$ cat src/rtl/pipe_sequencer.sv
// Pipeline controller for the 5-stage WISC core: stage load enables, bubbles/flushes,
// HALT drain sequencing and a saturating lost-fetch-cycle counter.
module pipe_sequencer #(
  parameter int unsigned DRAIN_CYCLES = 3,
  parameter int unsigned CNT_W        = 16
) (
  input  logic             clk,
  input  logic             rst,
  input  logic             hazard_stall,
  input  logic             redirect,
  input  logic             imem_stall,
  input  logic             dmem_stall,
  input  logic             halt_ID,
  output logic             pc_en,
  output logic             ifid_en,
  output logic             ifid_flush,
  output logic             idex_en,
  output logic             idex_bubble,
  output logic             exmem_en,
  output logic             memwb_en,
  output logic             memwb_bubble,
  output logic             halted,
  output logic [CNT_W-1:0] stall_cnt
);

  localparam int unsigned DW = $clog2(DRAIN_CYCLES + 1);
  localparam logic [DW-1:0]    DRAIN_LOAD = DW'(DRAIN_CYCLES);
  localparam logic [CNT_W-1:0] CNT_MAX    = '1;

  typedef enum logic [1:0] {
    RUN    = 2'd0,
    DRAIN  = 2'd1,
    HALTED = 2'd2
  } state_t;

  state_t        state, state_next;
  logic [DW-1:0] drain_cnt, drain_next;
  logic          halt_accept;

  // HALT is only taken when no higher-priority RUN condition is present
  assign halt_accept = halt_ID && !dmem_stall && !hazard_stall && !redirect;

  always_ff @(posedge clk or posedge rst) begin
    if (rst) begin
      state     <= RUN;
      drain_cnt <= '0;
      halted    <= 1'b0;
    end else begin
      state     <= state_next;
      drain_cnt <= drain_next;
      halted    <= (state_next == HALTED);
    end
  end

  always_comb begin
    state_next = state;
    drain_next = drain_cnt;
    case (state)
      RUN: begin
        if (halt_accept) begin
          state_next = DRAIN;
          drain_next = DRAIN_LOAD;
        end
      end
      DRAIN: begin
        if (!dmem_stall) begin
          if (drain_cnt != '0) drain_next = drain_cnt - DW'(1);
          if (drain_cnt <= DW'(1)) state_next = HALTED;
        end
      end
      HALTED: state_next = HALTED;
      default: begin
        state_next = RUN;
        drain_next = '0;
      end
    endcase
  end

  always_comb begin
    pc_en        = 1'b1;
    ifid_en      = 1'b1;
    ifid_flush   = 1'b0;
    idex_en      = 1'b1;
    idex_bubble  = 1'b0;
    exmem_en     = 1'b1;
    memwb_en     = 1'b1;
    memwb_bubble = 1'b0;
    if (rst || state == HALTED) begin
      pc_en    = 1'b0;
      ifid_en  = 1'b0;
      idex_en  = 1'b0;
      exmem_en = 1'b0;
      memwb_en = 1'b0;
    end else if (dmem_stall) begin
      // Freeze everything up to MEM; WB takes a bubble while memory finishes
      pc_en        = 1'b0;
      ifid_en      = 1'b0;
      idex_en      = 1'b0;
      exmem_en     = 1'b0;
      memwb_bubble = 1'b1;
      ifid_flush   = (state == DRAIN);
    end else if (state == DRAIN) begin
      pc_en      = 1'b0;
      ifid_flush = 1'b1;
    end else if (hazard_stall) begin
      pc_en       = 1'b0;
      ifid_en     = 1'b0;
      idex_bubble = 1'b1;
    end else if (redirect) begin
      ifid_flush = 1'b1;
    end else if (halt_ID || imem_stall) begin
      pc_en      = 1'b0;
      ifid_flush = 1'b1;
    end
  end

  // Lost fetch cycles while running; saturates instead of wrapping
  always_ff @(posedge clk or posedge rst) begin
    if (rst) begin
      stall_cnt <= '0;
    end else if (state == RUN && !pc_en && stall_cnt != CNT_MAX) begin
      stall_cnt <= stall_cnt + CNT_W'(1);
    end
  end

endmodule

$ cat config.mk
export PLATFORM = ihp-sg13g2
export DESIGN_NAME = pipe_sequencer
export DESIGN_NICKNAME = d
export VERILOG_FILES = /design/src/rtl/pipe_sequencer.sv
export SDC_FILE = /design/constraint.sdc
export NUM_CORES = 1
export LEC_CHECK = 0
export CORE_AREA = 18 18 81 84
export DETAILED_ROUTE_END_ITERATION = 8
export DIE_AREA = 0 0 99 102
export DONT_BUFFER_PORTS = 1
export PLACE_DENSITY = 0.73
export SETUP_SLACK_MARGIN = 0.02
export SYNTH_ARGS = -nofsm -noshare
export SYNTH_HDL_FRONTEND = slang
export SYNTH_SLANG_ARGS = --single-unit
$ cat constraint.sdc
create_clock -name clk -period 1 [get_ports clk]
set_input_delay 0.1 -clock clk [delete_from_list [all_inputs] [get_ports clk]]
set_output_delay 0.1 -clock clk [all_outputs]
set_load 0.01 [all_outputs]
==> summary by stage, run 1 <==
Worst setup path
STA classifies the critical path endpoint as a flip-flop. The nature of the critical path startpoint is a flip-flop. The arrival time reported for the critical path endpoint is 1.09 ns.

For the worst setup path, the data required time is 1.08 ns. The highest net fanout along the worst path is 6. The number of cells on the worst reg-to-reg path is 5. The critical setup path kind is reg2reg.

Cells and area
The count of inserted antenna diode cells is 0. Cells with a size suffix above 1 make up 21.8% of the layout. The number of nets in the layout is 176. Relative to the synthesized area, the layout overhead comes to 22.3%.

Timing
The count of pins over their slew limit came to 0. At the pin with the least slew margin, the transition time is 0.369 ns. Timing would allow up to 0.990 GHz. The max-fanout violation count is 0. The number of setup violations in the final report is 2. The worst path setup slack after routing is -0.0105 ns. The number of failing hold endpoints at the final stage is 0. Headroom to the max-slew limit came out at 85.3%. The setup total negative slack is -0.0163 ns. The fraction of the cycle the final worst path needs is 101%.

For the final database, setup skew stands at 0.00620 ns. The final critical delay including setup and external delays is 1.01 ns. Setup repair after global routing could not meet its margin everywhere.

Outcome
The checks that failed: negative setup slack. The run finished, with violations left.

Route
The remaining design rule violation count is 0. The length of the first detailed-routing pass in iterations is 4. Dividing the detail-routed via count by the number of cells gives 6.38. The total number of vias is 1,085. For this block, the initial DRC count from the detailed router was 113.

Dividing the detail-routed wire length by the instance count gives 23.9 um. The detail route stage leaves a number of antenna-violating nets equal to 0. The total detailed-routing wirelength is 4070 um.

Clocking
The insertion delay of the later-clocked pin in the worst-skew pair is 0.19 ns. The number of levels the H-tree was split into is 2. In this run, CTS created clock tree buffers numbering 5.

The number of sinks handled by clock tree synthesis is 20. After clock tree synthesis, the clock-pin slew on the worst setup and hold paths is 0.06 ns. The number of hold-repair buffers added at the cts stage is 0. The CTS tree is done. The clock passes through at most 2 buffers.

Clock tree synthesis selected as its root buffer the cell sg13g2_buf_2.

GRT
Global routing consumed, on the Metal3 layer, 8.06% of the routing resources. The number of global-route vias before repair was 995. The global-route wire length before repair is 6300 um. The total overflow left after global routing is 0. The Metal2 track utilization from global routing is 15.3%. The most heavily used metal layer in global routing is Metal2. The number of antenna violations at the first check in global routing came to 0. In the global route stage, Metal4 resource usage came out at 0%. For this run, the total global-route usage over all layers was measured as 5.65%. The largest net degree at the start of global routing is 9.

Synth
The cell area that synthesis handed to floorplanning was 0.00204 mm2. Synthesis handed over a netlist of 120 instances. Ranked by total cell area, the synthesized netlist is headed by sg13g2_dfrbpq_1 (48%), sg13g2_a221oi_1 (5.0%), sg13g2_xor2_1 (5.0%), sg13g2_nand4_1 (4.8%), sg13g2_mux2_1 (3.6%). The number of nets handed over by synthesis was 127. The distinct cell type count after synthesis is 25. The number of register bits inferred by synthesis is 20. The commonest register cell after synthesis is sg13g2_dfrbpq_1. The warning count from the yosys run is 1. For this run, the register share of the synthesized area comes to 48.0%.

The top cell type by area accounts for 48.0% of the synthesized area. After synthesis, the mean cell area works out to 17.0 um2. The largest total area in the synthesized netlist belongs to sg13g2_dfrbpq_1.

Placement
The HPWL after detailed placement is 3170 um. The number of buffers added on ports is 0. The final estimated routing congestion in global placement is 0.590.

The worst-case setup slack after placement is -0.0647 ns.

Floorplan
The total area inside the core boundary comes to 0.00401 mm2. The count of inserted tapcells is 0. Once the floorplan was initialized, standard cells occupied 50.9% of the core.

The area of the die is 0.0101 mm2. The y dimension of the die is 102 um. In this run the core area contains 17 standard-cell rows. The die is 99 um wide. During I/O placement, the number of pins put on the boundary was 32.

Run
Across the run, the number of max-cap violations was 0.

Min path
Counting instances, the worst hold path has a depth of 2. The path class of the lowest-slack min-delay path is in2reg.

Power and ir drop
The total power is 2.73 mW. Dividing total power by cell area gives a power density of 1090 mW/mm2. The worst-case IR drop observed on VDD is 10,200 uV. The leakage component of the power is 106 nW.
==> stage by stage <==
step	hold WS, ns	utilization, %	instance area, um2	std cells
3_3_place_gp	0.249	55.4	2220	147
5_1_grt	0.0536	62.2	2490	170
4_1_cts	0.0464	59.0	2360	161
6_report	0.0566	62.2	2490	170
3_5_place_dp	0.250	55.4	2220	147
2_1_floorplan	0.225	-	2060	120
==> final timing paths <==
path	startpoint	endpoint	slack (ns)
min	dmem_stall	state[0]	0.06
min reg2reg	stall_cnt[11]	stall_cnt[11]	0.35
max reg2reg	stall_cnt[4]	stall_cnt[9]	-0.01
max in group asynchronous	rst	stall_cnt[12]	0.51
min in group asynchronous	rst	state[0]	0.09
max	stall_cnt[4]	stall_cnt[9]	-0.01
==> cells in the mapped netlist, types with 4 or more instances <==
master,count
sg13g2_a221oi_1,7
sg13g2_nand3_1,6
sg13g2_nand4_1,9
sg13g2_inv_1,9
sg13g2_and4_1,4
sg13g2_nor2_1,5
sg13g2_xor2_1,7
sg13g2_dfrbpq_1,20
sg13g2_nand2_1,9
sg13g2_and2_1,6
sg13g2_o21ai_1,8
sg13g2_mux2_1,4
sg13g2_xnor2_1,5
==> metal layers <==
layer	share of wire, %	wire length [um]
Metal2	56	2270
Metal3	40	1630
Metal4	4.1	165
Metal5	0.098	4
==> state kept, by name, summed over array words and instances (netlist names) <==
signal,cells
state,1
drain_cnt,2
stall_cnt,16
halted,1
==> report_power, final <==
part           internal, mW  total [mW]  switching, mW
Sequential             1.44        1.52         0.0843
Clock                 0.133       0.298          0.165
Combinational         0.427       0.907          0.480
Total                  2.00        2.73          0.729
==> logic make-up (layout without fill, tap and decap cells) <==
| logic type | Yosys count | after routing | synth area share, % |
|---|---|---|---|
| mux | 4 | 4 | 3.56 |
| xor+xnor | 12 | 12 | 8.54 |
| flops | 20 | 20 | 48.0 |
| simple gates | 50 | 50 | 23.6 |
| buf+inv | 15 | 65 | 5.87 |
| compound gates | 19 | 19 | 10.4 |
==> timing repair <==
item | CTS | global route
setup buffers | 6 | 10
resized for setup | 13 | 13
pin swaps | 9 | 17
endpoints found under the setup margin | 25 | 26
cloned | 0 | 0
==> critical path: stages, from the launching register on <==
cell and delay, ns:
sg13g2_dfrbpq_2 0.19, sg13g2_and4_1 0.18, sg13g2_and4_2 0.20, sg13g2_buf_1 0.09, sg13g2_nand4_1 0.11, sg13g2_xnor2_1 0.12
==> final cells by class <==
class,instances,area (um2)
multi-input cells,85,973
flip-flops and latches,20,994
fillers,220,1520
repair buffers,48,408
clock buffers,8,67.1
inverters,9,52.6
==> placed cells by master, fill, tap and decap left out, drive strengths merged <==
| cell | instances |
|---|---|
| and3 | 3 |
| xor2 | 7 |
| a22oi | 1 |
| inv | 9 |
| nor2 | 6 |
| nand2 | 9 |
| nand4 | 9 |
| nor3 | 2 |
| a221oi | 7 |
| nand3 | 6 |
| nand2b | 2 |
| buf | 56 |
| a21oi | 3 |
| and2 | 7 |
| mux2 | 4 |
| xnor2 | 5 |
| o21ai | 8 |
| and4 | 4 |
| dfrbpq | 20 |
| or2 | 2 |
(Power assumes the default switching activity.)
==> inputs of run 2 (changes only) <==
SKIP_CTS_REPAIR_TIMING = 1   (was not set)
==> run 2 against run 1 <==
The flow still finishes with violations (negative setup slack). Clock power barely moved. Cell area fell by 0.29%. Core utilization fell by 0.18 points. Non-clock buffer count fell by 4. Maximum frequency fell by 0.86%. Critical path type unchanged. Largest power group unchanged.
==> summary by stage, run 2 (synthesis results as in run 1) <==
Worst setup path
The arrival time reported for the critical path endpoint is 1.10 ns (was 1.09 ns). The endpoint of the most critical register-to-register path is stall_cnt[14] (was stall_cnt[9]). The data required time of the worst path is 1.08 ns (about the same).

The slack of the worst reg-to-reg path is -0.02 ns (was -0.01 ns). The number of cells on the worst reg-to-reg path is 4 (was 5). The highest net fanout along the worst path is 5 (was 6).

The start of the worst register-to-register path is stall_cnt[4] (unchanged). The nature of the critical path startpoint is a flip-flop (unchanged). The critical setup path kind is reg2reg (unchanged). The sort of element at the end of the critical path is a flip-flop (unchanged).

Min path
The worst hold path startpoint is dmem_stall (unchanged). The path class of the lowest-slack min-delay path is in2reg (unchanged). The instance count along the most critical hold path came to 2 (unchanged). The end point of the most critical hold path is state[0] (unchanged).

Floorplan
The I/O pin total is 32 (unchanged). The count of inserted tapcells is 0 (unchanged). The die extent in x is 99 um (unchanged). The area of the die was 0.0101 mm2 (unchanged). The number of standard-cell rows in the floorplan came to 17 (unchanged). The initial core utilization is 50.9% (unchanged). The y dimension of the die was 102 um (unchanged).

The placeable core area is 0.00401 mm2 (unchanged).

Power and ir drop
The worst vdd rail ir drop is 14,300 uV (was 10,200 uV). The leakage component of the power was 108 nW (was 106 nW). The power density over cell area was 1090 mW/mm2 (about the same). The total power is 2.71 mW (was 2.73 mW).

Route
The routed wirelength normalized by instance count came to 24.5 um (was 23.9 um). The total number of vias came to 1,050 (was 1,085). The remaining design rule violation count is 0 (unchanged). The number of nets with antenna violations after routing is 0 (unchanged). The total detailed-routing wirelength came to 4060 um (was 4070 um). The number of vias per cell after detailed routing is 6.33 (was 6.38).

The number of DRC violations after detailed-routing iteration 0 was 86 (was 113). The length of the first detailed-routing pass in iterations is 4 (unchanged).

Timing
The final critical delay including setup and external delays came to 1.02 ns (was 1.01 ns). The max-fanout violation count is 0 (unchanged). The slew at the pin closest to its max-slew limit came to 0.373 ns (was 0.369 ns). The worst path setup slack after routing is -0.0193 ns (was -0.0105 ns). The tightest slew margin relative to the limit came to 85.1% (was 85.3%). The number of failing hold endpoints at the final stage is 0 (unchanged).

The maximum frequency from static timing analysis is 0.981 GHz (was 0.990 GHz). The count of pins over their slew limit is 0 (unchanged). The setup total negative slack is -0.0375 ns (was -0.0163 ns). The number of setup violations in the final report is 4 (was 2). The clock skew after layout came to 0.00920 ns (was 0.00620 ns). The fraction of the cycle the final worst path needs is 102% (was 101%). The worst-case hold slack was 0.0533 ns (was 0.0566 ns). Unrepaired setup endpoints after global routing: true (unchanged).

Cells and area
The number of nets in the layout is 172 (was 176). The filler-free cell count of the finished design is 166 (was 170). The utilization after layout is 62.0% (was 62.2%). Biggest regs: stall_cnt x16, drain_cnt x2 (unchanged). The area added between synthesis and finish is 22.0% (was 22.3%). Most frequent cells in the layout: sg13g2_buf_1 (35), sg13g2_dfrbpq_1 (12), sg13g2_buf_2 (11) (was sg13g2_buf_1 (43), sg13g2_dfrbpq_1 (12), sg13g2_nand4_1 (9)). The proportion of layout cells with a drive suffix above 1 is 25.9% (was 21.8%).

The post-route cell area is 0.00249 mm2 (about the same). The count of inserted antenna diode cells was 0 (unchanged). The most common library cell in the layout ignoring fill and taps is sg13g2_buf_1 (unchanged). The register name with the most flops is stall_cnt (unchanged).

The flip-flop count of the largest register after layout is 16 (unchanged).

Clocking
The CTS tree is done (unchanged). The root buffer cell is sg13g2_buf_2 (unchanged). The clock slew at the register clock pins of the worst setup and hold paths came to 0.06 ns (about the same). The number of buffers on the longest clock path is 2 (unchanged). The insertion delay of the later-clocked pin in the worst-skew pair is 0.19 ns (about the same).

The clock buffer count from CTS is 5 (unchanged). The number of levels the H-tree was split into was 2 (unchanged). The number of sinks handled by clock tree synthesis came to 20 (unchanged).

Outcome
Failing checks: negative setup slack (unchanged). Status: complete, but fails checks (unchanged).

Placement
The estimated wirelength of the detail-placed design is 3170 um (unchanged). The number of buffers added on ports came to 0 (unchanged). The count of placed standard cells including taps was 147 (unchanged).

The post-placement cell area is 0.00222 mm2 (unchanged). The final estimated routing congestion in global placement came to 0.590 (unchanged). The worst-case setup slack after placement is -0.0647 ns (unchanged).

GRT
The total grt overflow is 0 (unchanged). The number of global-route vias before repair is 986 (was 995). The largest net degree at the start of global routing was 9 (unchanged). The global-route wire length before repair came to 6180 um (was 6300 um). The global-route usage over all layers is 5.52% (was 5.65%). The number of antenna violations at the first check in global routing is 0 (unchanged).

Run
The max-capacitance violation count is 0 (unchanged).
run 2: worst max path at each step:
stage	start	end	slack, ns	cells past startpoint
floorplan	stall_cnt[0]	stall_cnt[14]	-0.02	6
global placement	stall_cnt[5]	stall_cnt[14]	-0.02	4
detailed placement	stall_cnt[5]	stall_cnt[14]	-0.06	4
CTS	state[0]	idex_en	-0.09	5
global route	stall_cnt[4]	stall_cnt[14]	-0.09	4
finish	stall_cnt[4]	stall_cnt[14]	-0.02	4
run 2: power breakdown:
group	switching, mW	internal [mW]	total (mW)
Clock	0.167	0.133	0.300
Combinational	0.474	0.419	0.893
Sequential	0.0845	1.44	1.52
run 2: cell type report:
class / count / area, um2
fillers: 219 / 1520
inverters: 9 / 52.6
flip-flops and latches: 20 / 994
repair buffers: 44 / 392
multi-input cells: 85 / 982
clock buffers: 8 / 67.1
run 2: routing by layer:
metal	vias up	global-route usage (%)	wire (um)
Metal2	478	14.7	2340
Metal5	-	0	0
Metal4	0	0	102
Metal3	38	8.03	1620
Metal1	534	-	-
run 2: critical path, cell delays in order, from the launching register on:
cell and delay (ns):
sg13g2_dfrbpq_2 0.19, sg13g2_and4_1 0.18, sg13g2_and4_2 0.20, sg13g2_nand4_1 0.17, sg13g2_mux2_1 0.17
==> inputs of run 3 (changes only) <==
CORE_AREA = not set   (was 18 18 81 84)
CORE_MARGIN = 18   (was not set)
CORE_UTILIZATION = 35   (was not set)
DIE_AREA = not set   (was 0 0 99 102)
PLACE_DENSITY = not set   (was 0.73)
==> run 3 against run 2 <==
The flow still finishes with violations (negative setup slack). Combinational power fell by 4.7%. Core utilization fell by 17 points. Cell area fell by 1.4%. Clock power rose by 31%. Register-to-register slack got worse by 0.03 ns. Sequential share of layout area rose by 0.56 points. Global-route usage fell by 1.1 points. First-iteration DRC count fell by 35%. Sequential power barely moved. Largest cell class unchanged. Largest power group unchanged.
==> summary by stage, run 3 (synthesis results as in run 1) <==
Outcome
Status: complete, but fails checks (unchanged). Failing checks: negative setup slack (unchanged).

Cells and area
The number of filler instances in the final layout is 335 (was 219). Most frequent cells in the layout: sg13g2_buf_1 (32), sg13g2_dfrbpq_1 (12), sg13g2_nand4_1 (9) (was sg13g2_buf_1 (35), sg13g2_dfrbpq_1 (12), sg13g2_buf_2 (11)). The proportion of layout cells with a drive suffix above 1 is 23.1% (was 25.9%). The number of nets in the layout is 166 (was 172). The count of inserted antenna diode cells is 0 (unchanged). The flip-flop count of the largest register after layout is 16 (unchanged). The post-route cell area is 0.00245 mm2 (was 0.00249 mm2). The area added between synthesis and finish is 20.3% (was 22.0%).

Biggest regs: stall_cnt x16, drain_cnt x2 (unchanged). The most common library cell in the layout ignoring fill and taps was sg13g2_buf_1 (unchanged). The register name with the most flops is stall_cnt (unchanged).

Placement
The estimated wirelength of the detail-placed design came to 3130 um (was 3170 um). The number of buffers added on ports is 0 (unchanged). The post-placement cell area was 0.00224 mm2 (was 0.00222 mm2).

The final estimated routing congestion in global placement is 0.593 (was 0.590). The worst-case setup slack after placement is -0.0728 ns (was -0.0647 ns).

Power and ir drop
The internal power component came to 2.04 mW (was 1.99 mW). The net switching fraction of the power is 26.4% (was 26.7%). The power density over cell area is 1130 mW/mm2 (was 1090 mW/mm2). The relative contribution of sequential cells to total power is 55.2% (was 56.1%). The part of the power in the clock network is 14.1% (was 11.0%). The combinational cell fraction of total power is 30.7% (was 32.9%). The leakage component of the power was 199 nW (was 108 nW). The worst vdd rail ir drop was 9610 uV (was 14,300 uV). The switching power is 0.733 mW (was 0.725 mW). The total power was 2.77 mW (was 2.71 mW).

Route
The number of nets with antenna violations after routing is 0 (unchanged). The number of vias per cell after detailed routing is 6.28 (was 6.33). The Metal4 layer wire length in the routed design was 149 um (was 102 um). The total number of vias is 1,005 (was 1,050). The number of DRC violations after detailed-routing iteration 0 is 56 (was 86). The total detailed-routing wirelength is 3950 um (was 4060 um). The post-route Metal2 wirelength is 2070 um (was 2340 um). The remaining design rule violation count came to 0 (unchanged). The routed wirelength normalized by instance count was 24.7 um (was 24.5 um). The Metal3 layer wire length in the routed design came to 1730 um (was 1620 um). The length of the first detailed-routing pass in iterations came to 4 (unchanged).

GRT
The largest net degree at the start of global routing was 9 (unchanged). The global-route usage over all layers is 4.38% (was 5.52%). The total grt overflow was 0 (unchanged). The number of antenna violations at the first check in global routing is 0 (unchanged). The global-route wire length before repair came to 6030 um (was 6180 um). The number of global-route vias before repair came to 986 (unchanged).

Timing
The worst path setup slack after routing was -0.0537 ns (was -0.0193 ns). The number of failing hold endpoints at the final stage is 0 (unchanged). The number of setup violations in the final report is 5 (was 4). The count of pins over their slew limit came to 0 (unchanged). Unrepaired setup endpoints after global routing: true (unchanged). The clock skew after layout was 0.00457 ns (was 0.00920 ns). The slew at the pin closest to its max-slew limit is 0.299 ns (was 0.373 ns). The tightest slew margin relative to the limit is 88.1% (was 85.1%). The fraction of the cycle the final worst path needs is 105% (was 102%). The max-fanout violation count is 0 (unchanged).

The final critical delay including setup and external delays is 1.05 ns (was 1.02 ns). The maximum frequency from static timing analysis was 0.949 GHz (was 0.981 GHz).

Worst setup path
The data required time of the worst path is 1.07 ns (was 1.08 ns). The arrival time reported for the critical path endpoint is 1.12 ns (was 1.10 ns). The highest net fanout along the worst path came to 7 (was 5). The sort of element at the end of the critical path is a flip-flop (unchanged). The nature of the critical path startpoint is a flip-flop (unchanged). The critical setup path kind is reg2reg (unchanged).

Run
The max-capacitance violation count is 0 (unchanged).

Floorplan
The y dimension of the die is 112 um (was 102 um). The number of standard-cell rows in the floorplan was 19 (was 17). The placeable core area came to 0.00545 mm2 (was 0.00401 mm2). The count of inserted tapcells was 0 (unchanged). The die extent in x is 112 um (was 99 um). The initial core utilization is 37.4% (was 50.9%).

The I/O pin total is 32 (unchanged). The area of the die is 0.0126 mm2 (was 0.0101 mm2).

Clocking
The number of levels the H-tree was split into was 2 (unchanged). The CTS tree is done (unchanged). The clock buffer count from CTS is 5 (unchanged). The insertion delay of the later-clocked pin in the worst-skew pair is 0.19 ns (about the same). The number of buffers on the longest clock path is 2 (unchanged). The number of sinks handled by clock tree synthesis was 20 (unchanged).

The clock slew at the register clock pins of the worst setup and hold paths is 0.04 ns (was 0.06 ns). The root buffer cell is sg13g2_buf_4 (was sg13g2_buf_2).

Min path
The path class of the lowest-slack min-delay path is in2reg (unchanged).
-- run 3: critical path: stages, from the launching register on --
cell and delay (ns):
sg13g2_dfrbpq_2 0.19, sg13g2_and4_1 0.19, sg13g2_and4_2 0.22, sg13g2_nand4_1 0.17
sg13g2_mux2_1 0.17
-- run 3: layout make-up --
| cell class | instances | area, um2 | area share (%) |
|---|---|---|---|
| inverters | 9 | 52.6 | 2.14 |
| repair buffers | 38 | 341 | 13.9 |
| multi-input cells | 85 | 971 | 39.6 |
| flip-flops and latches | 20 | 994 | 40.5 |
| clock buffers | 8 | 94.3 | 3.85 |
-- run 3: path summary, 6_finish.rpt --
check                      depth (start not counted)         start            end  slack (ns)
hold reg to reg                                    1  drain_cnt[0]   drain_cnt[0]        0.34
setup reg to reg                                   4  stall_cnt[4]  stall_cnt[14]       -0.05
setup / recovery                                   4  stall_cnt[4]  stall_cnt[14]       -0.05
max in group asynchronous                          4           rst  stall_cnt[11]        0.46
min in group asynchronous                          1           rst       state[0]        0.08
hold / removal                                     2       halt_ID       state[0]        0.06
-- run 3: power groups by stage --
stage               Combinational (mW)  Sequential [mW]  Clock [mW]
floorplan                        0.403             1.63           0
global placement                 0.749             1.53           0
detailed placement               0.768             1.54           0
CTS                              0.769             1.53       0.406
global route                     0.947             1.55       0.443
finish                           0.851             1.53       0.392
-- run 3: through the flow --
step           hold slack [ns]  std cells  utilization [%]  TNS (ns)
2_1_floorplan            0.225        120                -   -0.0293
3_3_place_gp             0.248        147             41.2   -0.0600
3_5_place_dp             0.250        147             41.2    -0.283
4_1_cts                 0.0479        155             42.9    -0.866
5_1_grt                 0.0508        160             45.0    -0.815
6_report                0.0589        160             45.0    -0.137
-- run 3: metal layers --
layer	share of wire, %	GRT usage (%)	vias to the layer above
Metal2	52	11.2	450
Metal5	0	0	-
Metal1	-	-	522
Metal3	44	6.73	33
Metal4	3.8	0.192	0
